===== src/rtl/mux_rr_arbiter.sv =====
// Round-robin arbiter sharing one 16:1 bit-select mux among 16 requesters.
// Drives the mux select and a one-hot grant, and registers the selected bit.
module mux_rr_arbiter #(
   parameter int MAX_HOLD = 4
) (
   input  logic        clk,
   input  logic        reset,
   input  logic [15:0] req,
   input  logic [15:0] w,
   output logic [15:0] gnt,
   output logic [3:0]  s,
   output logic        f,
   output logic        valid,
   output logic        busy
);

   localparam int CNT_W = (MAX_HOLD > 1) ? $clog2(MAX_HOLD) : 1;

   typedef enum logic {IDLE, GRANT} state_t;

   state_t             state_q, state_d;
   logic [3:0]         ptr_q, ptr_d;
   logic [CNT_W-1:0]   cnt_q, cnt_d;
   logic [15:0]        gnt_q, gnt_d;
   logic [3:0]         s_q, s_d;
   logic               f_q, f_d;
   logic               valid_q, valid_d;
   logic               busy_q, busy_d;
   logic [3:0]         pick_idx;

   // Scan from the highest offset down so the lowest offset above ptr wins.
   always_comb begin
      pick_idx = ptr_q;
      for (int k = 15; k >= 0; k--) begin
         if (req[ptr_q + 4'(k)]) pick_idx = ptr_q + 4'(k);
      end
   end

   always_comb begin
      state_d = state_q;
      ptr_d   = ptr_q;
      cnt_d   = cnt_q;
      gnt_d   = gnt_q;
      s_d     = s_q;
      f_d     = f_q;
      valid_d = 1'b0;
      busy_d  = busy_q;
      case (state_q)
         IDLE: begin
            gnt_d = 16'h0000;
            if (req != 16'h0000) begin
               gnt_d   = 16'h0001 << pick_idx;
               s_d     = pick_idx;
               busy_d  = 1'b1;
               cnt_d   = '0;
               state_d = GRANT;
            end
         end
         GRANT: begin
            f_d     = w[s_q];
            valid_d = 1'b1;
            // s is left alone on release so the mux keeps its last route.
            if (!req[s_q] || cnt_q == CNT_W'(MAX_HOLD - 1)) begin
               gnt_d   = 16'h0000;
               busy_d  = 1'b0;
               ptr_d   = s_q + 4'd1;
               state_d = IDLE;
            end else begin
               cnt_d = cnt_q + 1'b1;
            end
         end
         default: state_d = IDLE;
      endcase
   end

   always_ff @(posedge clk) begin
      if (reset) begin
         state_q <= IDLE;
         ptr_q   <= 4'd0;
         cnt_q   <= '0;
         gnt_q   <= 16'h0000;
         s_q     <= 4'd0;
         f_q     <= 1'b0;
         valid_q <= 1'b0;
         busy_q  <= 1'b0;
      end else begin
         state_q <= state_d;
         ptr_q   <= ptr_d;
         cnt_q   <= cnt_d;
         gnt_q   <= gnt_d;
         s_q     <= s_d;
         f_q     <= f_d;
         valid_q <= valid_d;
         busy_q  <= busy_d;
      end
   end

   assign gnt   = gnt_q;
   assign s     = s_q;
   assign f     = f_q;
   assign valid = valid_q;
   assign busy  = busy_q;

endmodule


===== config.mk =====
export PLATFORM = asap7
export DESIGN_NAME = mux_rr_arbiter
export DESIGN_NICKNAME = d
export VERILOG_FILES = /design/src/rtl/mux_rr_arbiter.sv
export SDC_FILE = /design/constraint.sdc
export NUM_CORES = 1
export LEC_CHECK = 0
export BUFFER_PORTS_ARGS = -buffer_cell BUFx3_ASAP7_75t_R
export CORE_ASPECT_RATIO = 1.25
export CORE_MARGIN = 3
export CORE_UTILIZATION = 55
export CORNER = BC
export DETAILED_ROUTE_END_ITERATION = 8
export HOLD_SLACK_MARGIN = 12.0
export PLACE_DENSITY_LB_ADDON = 0.05
export SETUP_SLACK_MARGIN = 5.0
export SLEW_MARGIN = 20
export SYNTH_ARGS = -nofsm -noshare
export SYNTH_HDL_FRONTEND = slang
export SYNTH_SLANG_ARGS = --single-unit

===== constraint.sdc =====
# times in ps, capacitances in fF
create_clock -name clk -period 487 [get_ports clk]
set_input_delay 73.05 -clock clk [delete_from_list [all_inputs] [get_ports clk]]
set_output_delay 73.05 -clock clk [all_outputs]
set_load 5 [all_outputs]

# Yosys cells after proc, flatten, opt, wreduce, memory -nomap -nowiden
# Index checks and enable logic that the tools add are counted.
# totals
input_bits,34
word_cells,120
output_inout_bits,23
reg_bits,30
# classes
n_addsub,17
magnitude_cmp,17
muxes,65
n_bitwise,1
reduce_logical,7
shift,1
n_eq_ne,4
# op_table
operator,count
"4-bit by 5-bit less-than comparator with 1-bit output, second input constant",17
1-bit binary-select mux with 4-bit select,18
4-bit 2-to-1 mux,16
"4-bit adder, second input constant",8
16-bit 2-to-1 mux,2
16-bit one-hot mux with 2 select lines,1
1-bit 2-to-1 mux,23
"4-bit by 3-bit adder with 4-bit output, second input constant",4
16-bit nonzero test,1
"1-bit by 4-bit left shift with 16-bit output, first input constant",1
"4-bit by 1-bit adder with 4-bit output, second input constant",2
"4-bit by 2-bit adder with 4-bit output, second input constant",2
2-bit AND reduction,4
2-bit 2-to-1 mux,2
"2-bit inequality test, second input constant",2
1-bit one-hot mux with 2 select lines,2
2-bit one-hot mux with 2 select lines,1
"2-bit by 1-bit adder with 2-bit output, second input constant",1
"2-bit == test, second input constant",1
"2-bit by 1-bit inequality test with 1-bit output, second input constant",1
1-bit zero test,1
1-bit logical OR,1
1-bit inverter,1

# Logic depth before layout (Yosys ltp)
# Gate-level depths: netlist (run 1).
# logic_depth
word_depth,22
ltp_mapped,15
mapped_depth_nobuf,12

# Worst setup path before layout (run 1)
# Ideal clock, no wire load.
# synth_timing
kind,input to register
startpoint,input port req[1]
endpoint,register gnt_q[14] (netlist: gnt[14])
path_buffers,0
slack_ps,139.2
required_ps,471.9
cell_stages,12
setup_time_ps,15.1
t_arrival_ps,332.7
cell_sequence,NAND2x1 OA211x2 OR3x1 AND3x1 AO21x2 OA211x2 OR5x1 AO21x1 AO21x1 AOI22x1 AND4x1 OA21x2
# synth_via
elab_chain_len,21
elab_cells_between_ends,57
cone_classes,1 x eq/ne; 1 x shift; 52 x mux; 3 x reduce/logical
# synth_lines
element,line,text
start: declaration,8,"input logic [15:0] req,"
1-bit binary-select mux with 4-bit select,35,if (req[ptr_q + 4'(k)]) pick_idx = ptr_q + 4'(k);
1-bit 2-to-1 mux (not written as such),35,
4-bit 2-to-1 mux (16 in a row),35,
1-bit by 4-bit left shift with 16-bit output,52,gnt_d = 16'h0001 << pick_idx;
16-bit 2-to-1 mux,51,if (req != 16'h0000) begin
16-bit one-hot mux with 2 select lines,48,case (state_q)
end signal: assignment,90,gnt_q <= gnt_d;
end: declaration,24,"logic [15:0] gnt_q, gnt_d;"
# Parallel ways exist; a longest one is shown, timed or not. The select of a mux whose other input is x is not followed.
# A chain may end at the register's enable or synchronous reset.

# Worst setup path in the final report (run 1)
# layout_timing
startpoint,register ptr_q[1]
endpoint,register gnt_q[14] (netlist: gnt[14])
# layout_via
elab_chain_len,22
elab_cells_between_ends,66
cone_classes,15 x add/sub; 1 x shift; 50 x mux
# layout_lines
element,line,text
start: declaration,22,"logic [3:0] ptr_q, ptr_d;"
start signal: assignment,88,ptr_q <= ptr_d;
4-bit adder,35,
1-bit binary-select mux with 4-bit select,35,
1-bit 2-to-1 mux (not written as such),35,
4-bit 2-to-1 mux (15 in a row),35,
4-bit 2-to-1 mux (*),35,
1-bit by 4-bit left shift with 16-bit output (*),52,
16-bit 2-to-1 mux (*),51,
16-bit one-hot mux with 2 select lines (*),48,
# Every way passes the cells marked *; elsewhere a longest branch is shown, timed or not. The select of a mux whose other input is x is not followed.

==> results.md, run 1 <==
* Clock Pin Slew Worst Setup and Hold Paths at 15 ps
* Mapped Area at just under 60 µm²
* Mean Syn Cell Area at roughly 0.11 µm²
* Vias in the first global route at 4,628
* Crit Path Category: flop to flop
* Layout cell share with drive strength beyond 1 at 0.376
* Ant. Diodes at 0
* Post-Syn Nets at 573
* CP required at around 520 ps
* Number of max-cap violations at 0
* Final hold slack at 45.3 ps
* Total GRT Usage at 0.0657
* PostCTS Resize Cnt at 0
* Area leader, netlist: DFFHQNx1
* Clock Skew at 2.51 ps
* Post-Route Setup TNS at 0 ps
* R2R Setup Slk at between 80 and 90 ps
* Number of library cell types mapped by synthesis at 37
* Gr ovfl total at 0
* TritonRoute pass-1 iters at 4
* Chip Height at around 17 µm
* Gate Count Post-Synth at 539
* TritonCTS clock tree: done
* Finished Cell Area at between 60 and 70 µm²
* R2r startpoint: ptr_q[1]$_SDFFE_PP0P_
* Layout area overhead at 9.73%
* Yosys warnings at 1
* Final worst slack at slightly above 80 ps
* Hold Path Origin: reset
* Final Hold Vio Count at 0
* Final setup violating endpoints at 0
* CP max FO at 44
* Final worst path period share at 0.832
* Peak Freq at approximately 2500 MHz
* WL final at 1.50 mm
* Hold depth at 2
* Core ar. at a little over 100 µm²
* I/O pin cnt at 57
* Initial Util at 0.573
* Sequential fraction of the synthesis area at 0.151
* Clock root buffer: BUFx4
* Critical Path Start Type: flop
* Clock latency at the later pin of the worst-skew pair at around 40 ps
* Final net count at between 600 and 700
* Data arrival, critical path at approximately 440 ps
* Die footprint at approximately 270 µm²
* Port Buffer Count at 56
* Final min period at 405 ps
* Synth top area cells: DFFHQNx1 15%, OA211x2 12%, OR3x1 8.2%
* Longest Clk Path Bufs at 2
* FF-to-FF End: gnt[14]$_SDFFE_PP0P_
* DR WL/cell at approximately 2.3 µm
* Post-detail-place hpwl at 1.24 mm
* Status: finished, final reports clean
* Top_reg_cell synth: DFFHQNx1
* Largest net degree at the start of global routing at 45
* Power Density at about 25,000 mW/mm²
* DR vias at around 5,200
* Synth top area share at 0.151
* H-tree depth at 2
* CTS Sinks at 30
* Worst min path class: primary input to flop
* Horiz. Die Dim at 15.2 µm
* Pwr Total at approximately 1600 µW
* Antenna-violating nets left at 0
* P_leak at 0.0415 µW
* Ys async rst share at 0
* Yosys reg bits at 30
* Critical path endpoint category: flop
* Placement-stage cell area at about 63 µm²
* Slew Limit Fails at 0
* Hold endpoint: gnt[0]$_SDFFE_PP0P_
* Vias/cell at around 7.9
* Floorplan row count at 41
* Post-CTS Hold Buffers at 0
* Commonest cells post-synth: 61 x OA211x2, 60 x INVx1, 54 x OR3x1, 51 x NAND2x1, 41 x AO21x1
* Postcts setup bufs at 0
* TritonCTS Buffers at 5
* RSZ-0062 raised after global routing: false
* Transition time of the tightest slew-check pin at between 100 and 150 ps
* Residual DRC at 0
* Placer Congestion at ~0.6
* Post-Place Worst Slack at a little under 90 ps
* Maximum VDD drop at between 7000 and 8000 µV
* Worst R2R Path Depth at 13
* Most numerous cell in the Yosys netlist: OA211x2
* Headroom to the max-slew limit at 0.552
* First-pass GRT wire length at approximately 2.3 mm
* 1st-iter DRT viols at approximately 170
## metrics by stage
step,utilization,cells
finish,0.629,659
CTS,0.629,659
global placement,0.621,651
detailed placement,0.621,651
floorplan,-,539
global route,0.629,659
## metal layers
layer / global-route usage / up-vias / routed length (µm)
M6: 0 / 0 / 0
M2: 0.125 / 2804 / 459
M4: 0.0235 / 68 / 161
M1: - / 2014 / -
M7: 0 / - / 0
M5: 0.0198 / 0 / 76
M3: 0.147 / 331 / 805
## cells in the final DEF (no fill, tap or decap), types with 6 or more instances in the layout
cell / instances
INVx1: 60
AO21x1: 41
OA21x2: 32
OA211x2: 61
OR3x1: 54
AND2x2: 17
XNOR2x2: 17
AND3x1: 19
BUFx3: 61
OR4x1: 11
NOR2x1: 20
NAND2x1: 51
AND4x1: 11
OR2x2: 6
AOI21x1: 19
AOI211x1: 6
OAI21x1: 21
DFFHQNx1: 29
## worst max path at each step
stage                                startpoint                   end  slack, ps  depth (start not counted)
after detailed placement  ptr_q[1]$_SDFFE_PP0P_  gnt[14]$_SDFFE_PP0P_         87                         13
after floorplan                          req[1]  gnt[14]$_SDFFE_PP0P_        139                         12
after global routing      ptr_q[1]$_SDFFE_PP0P_  gnt[14]$_SDFFE_PP0P_         77                         13
after CTS                 ptr_q[1]$_SDFFE_PP0P_  gnt[14]$_SDFFE_PP0P_         90                         13
final                     ptr_q[1]$_SDFFE_PP0P_  gnt[14]$_SDFFE_PP0P_         82                         13
after global placement    ptr_q[1]$_SDFFE_PP0P_  gnt[14]$_SDFFE_PP0P_         92                         13
## cell type report
| type | count | area, µm² |
|---|---|---|
| Multi-Input combinational cell | 416 | 43.4 |
| Fill cell | 612 | 37.5 |
| Sequential cell | 30 | 8.76 |
| Timing Repair Buffer | 62 | 5.48 |
| Inverter | 61 | 2.68 |
| Tap cell | 82 | 2.39 |
| Clock buffer | 7 | 0.656 |
| Clock inverter | 1 | 0.0729 |
## critical path, cell delays in order (launching register included)
cell	delay [ps]
DFFHQNx2	68
BUFx6f	34
NAND2x1	11
OA211x2	28
OR3x1	23
OA211x2	32
OA21x2	19
OA211x2	27
OR5x1	33
AO21x1	17
AO21x1	19
AOI22x1	27
AND4x1	28
OA21x2	16
## registers in the layout, summed over array words and instances (netlist names)
register,flops
valid,1
state_q,1
ptr_q,4
gnt,16
f,1
busy,1
s,4
cnt_q,2
## kinds of logic (layout without fill, tap and decap cells)
kind of cell / after synthesis / count (layout) / share of synthesized area
buf+inv: 93 / 131 / 0.0980
compound gates: 199 / 199 / 0.386
flops: 30 / 30 / 0.151
xor+xnor: 22 / 22 / 0.0612
simple gates: 195 / 195 / 0.304
## power breakdown
part           internal, µW  switching [µW]  total [µW]
logic                   596             726        1320
clock network          30.8            32.3        63.1
registers               137            36.9         174
total                   764             795        1560
Note: power is estimated with default switching activity, not from simulation.
==> inputs of run 2 (changes only) <==
- clock period: 487 -> 422 ps (I/O delays scaled with it)
==> run 2 against run 1 <==
  * Critical endpoint is now gnt[8]$_SDFFE_PP0P_
  * Clock power increased by 42%
  * Critical path type unchanged
  * Global-route usage rose by 0.12 points
  * Flip-flop and latch count unchanged
==> results.md, run 2 (synthesis results as in run 1) <==
* Peak Freq at 2620 MHz (+6.2%)
* Part of the power in registers at 0.105 (-0.006)
* TritonCTS clock tree: done
* 1st-iter DRT viols at 142 (-18%)
* TritonRoute pass-1 iters at 4 (unchanged)
* Slew Limit Fails at 0 (unchanged)
* Vias in the first global route at 4,671 (+0.93%)
* Critical path endpoint category: flop
* Post-CTS Hold Buffers at 0 (unchanged)
* Clock network fraction of total power at 0.049 (+0.009)
* Largest stage delay, worst path at 66 ps (-2 ps)
* Total GRT Usage at 0.0669 (+0.00121)
* Routed wl M3 at 777 µm (-3.5%)
* Floorplan row count at 41 (unchanged)
* Final Hold Vio Count at 0 (unchanged)
* Placer Congestion at 0.605 (+1.5%)
* First-pass GRT wire length at 2.34 mm (+1.5%)
* H-tree depth at 2 (unchanged)
* Comb power frac at 0.846 (-0.002)
* Horiz. Die Dim at 15.2 µm (unchanged)
* R2R Setup Slk at 40 ps (-41 ps)
* Sw power at 920 µW (+16%)
* M4 routed WL at 172 µm (+6.8%)
* Most frequent cells in the layout: 66 x BUFx3, 61 x OA211x2, 60 x INVx1
* Transition time of the tightest slew-check pin at 97.0 ps (-46.3 ps)
* Final min period at 382 ps (-23.8 ps)
* Vias/cell at 7.84 (-0.91%)
* Antenna-violating nets left at 0 (unchanged)
* CTS Sinks at 30 (unchanged)
* Most common cell after layout, fill and taps aside: BUFx3
* Number of max-cap violations at 0 (unchanged)
* Chip Height at 17.5 µm (unchanged)
* Longest Clk Path Bufs at 2 (unchanged)
* Final net count at 615 (+0.82%)
* P_int at 903 µW (+18%)
* Crit Path Category: flop to flop
* RSZ-0062 raised after global routing: false
* Maximum VDD drop at 8610 µV (+18%)
* P_leak at 0.0423 µW (+1.9%)
* Ant. Diodes at 0 (unchanged)
* Die footprint at 265 µm² (unchanged)
* Max FFs per register at 16 (unchanged)
* Status: finished, final reports clean
* WL final at 1.52 mm (+1.4%)
* Post-route insts no fill at 664 (+0.76%)
* CP max FO at 17 (-61%)
* Data arrival, critical path at 412 ps (-27 ps)
* Cells along the critical path: BUFx3, BUFx3, AND3x1, XNOR2x2, AO21x1, AO21x2, AND3x1, OA21x2, OR5x1, AO21x1, AO21x2, OR4x1, AOI21x1
* Layout area overhead at 10.8%
* Clock Pin Slew Worst Setup and Hold Paths at 15 ps (about the same)
* PostCTS Resize Cnt at 0 (unchanged)
* Final setup violating endpoints at 0 (unchanged)
* CP required at 452 ps (-68 ps)
* DR vias at 5,209 (-0.15%)
* Layout cell share with drive strength beyond 1 at 0.381 (+0.00536)
* Residual DRC at 0 (unchanged)
* TritonCTS Buffers at 5 (unchanged)
* Port Buffer Count at 56 (unchanged)
* Initial Util at 0.573 (unchanged)
* Core ar. at 101 µm² (unchanged)
* Critical Path Start Type: flop
* Gr ovfl total at 0 (unchanged)
* DRT M2 WL at 469 µm (+2.2%)
* Max layer used: M5
* Headroom to the max-slew limit at 0.697 (+0.145)
* Worst min path class: primary input to flop
* Clock Skew at 2.04 ps (-0.473 ps)
* Slowest cell on the critical path: DFFHQNx1
* Clock latency at the later pin of the worst-skew pair at 40 ps (about the same)
* Dpl cells at 656 (+0.77%)
* Final worst path period share at 0.904 (+0.0719)
* Postcts setup bufs at 0 (unchanged)
* Power Density at 28,400 mW/mm² (+16%)
* Sw frac at 0.505 (-0.00552)
* Post-Route Setup TNS at 0 ps (unchanged)
* Largest net degree at the start of global routing at 38 (-16%)
* Clock root buffer: BUFx4
* I/O pin cnt at 57 (unchanged)
* Post-detail-place hpwl at 1.26 mm (+1.6%)
* DR WL/cell at 2.29 µm (+0.63%)
run 2: power groups by stage:
stage	registers (µW)	clock network [µW]	logic, µW
floorplan	177	0	1400
global placement	194	0	1520
detailed placement	195	0	1530
CTS	191	90.4	1530
global route	193	93.4	1600
finish	191	89.5	1540
run 2: layer usage:
| metal | vias up | track usage |
|---|---|---|
| M4 | 63 | 0.0235 |
| M7 | - | 0 |
| M5 | 0 | 0.0273 |
| M3 | 348 | 0.144 |
| M2 | 2775 | 0.128 |
| M1 | 2023 | - |
| M6 | 0 | 0 |
run 2: worst paths after layout:
path | cells after the start | endpoint | from
max | 13 | gnt[8]$_SDFFE_PP0P_ | ptr_q[2]$_SDFFE_PP0P_
min reg2reg | 2 | gnt[13]$_SDFFE_PP0P_ | gnt[13]$_SDFFE_PP0P_
min | 2 | gnt[1]$_SDFFE_PP0P_ | reset
max reg2reg | 13 | gnt[8]$_SDFFE_PP0P_ | ptr_q[2]$_SDFFE_PP0P_
run 2: stage by stage:
step	utilization	setup WS (ps)	instance area (µm²)	hold slack (ps)	total power, µW
2_1_floorplan	-	77.3	57.9	43.6	1580
3_3_place_gp	0.626	44.3	63.2	44.8	1710
3_5_place_dp	0.626	42.0	63.2	44.5	1720
4_1_cts	0.635	43.2	64.1	36.3	1810
5_1_grt	0.635	31.3	64.1	35.8	1890
6_report	0.635	40.3	64.1	36.8	1820
run 2: critical path, delay by kind of cell (launching register included):
family                    cells  cell delay (ps)
AOI/OAI and AO/OA             6              119
and+or+nand+nor               4              103
DFF                           1               66
buffers and inverters         2               46
xor gates and xnor gates      1               31
run 2: area by class of cell:
| type | instances | area [µm²] |
|---|---|---|
| timing repair buffer | 67 | 5.92 |
| fill | 611 | 36.9 |
| multi-input combinational | 416 | 43.4 |
| sequential | 30 | 8.76 |
| clock buffer | 8 | 0.933 |
| tap | 82 | 2.39 |
| inverter | 61 | 2.68 |
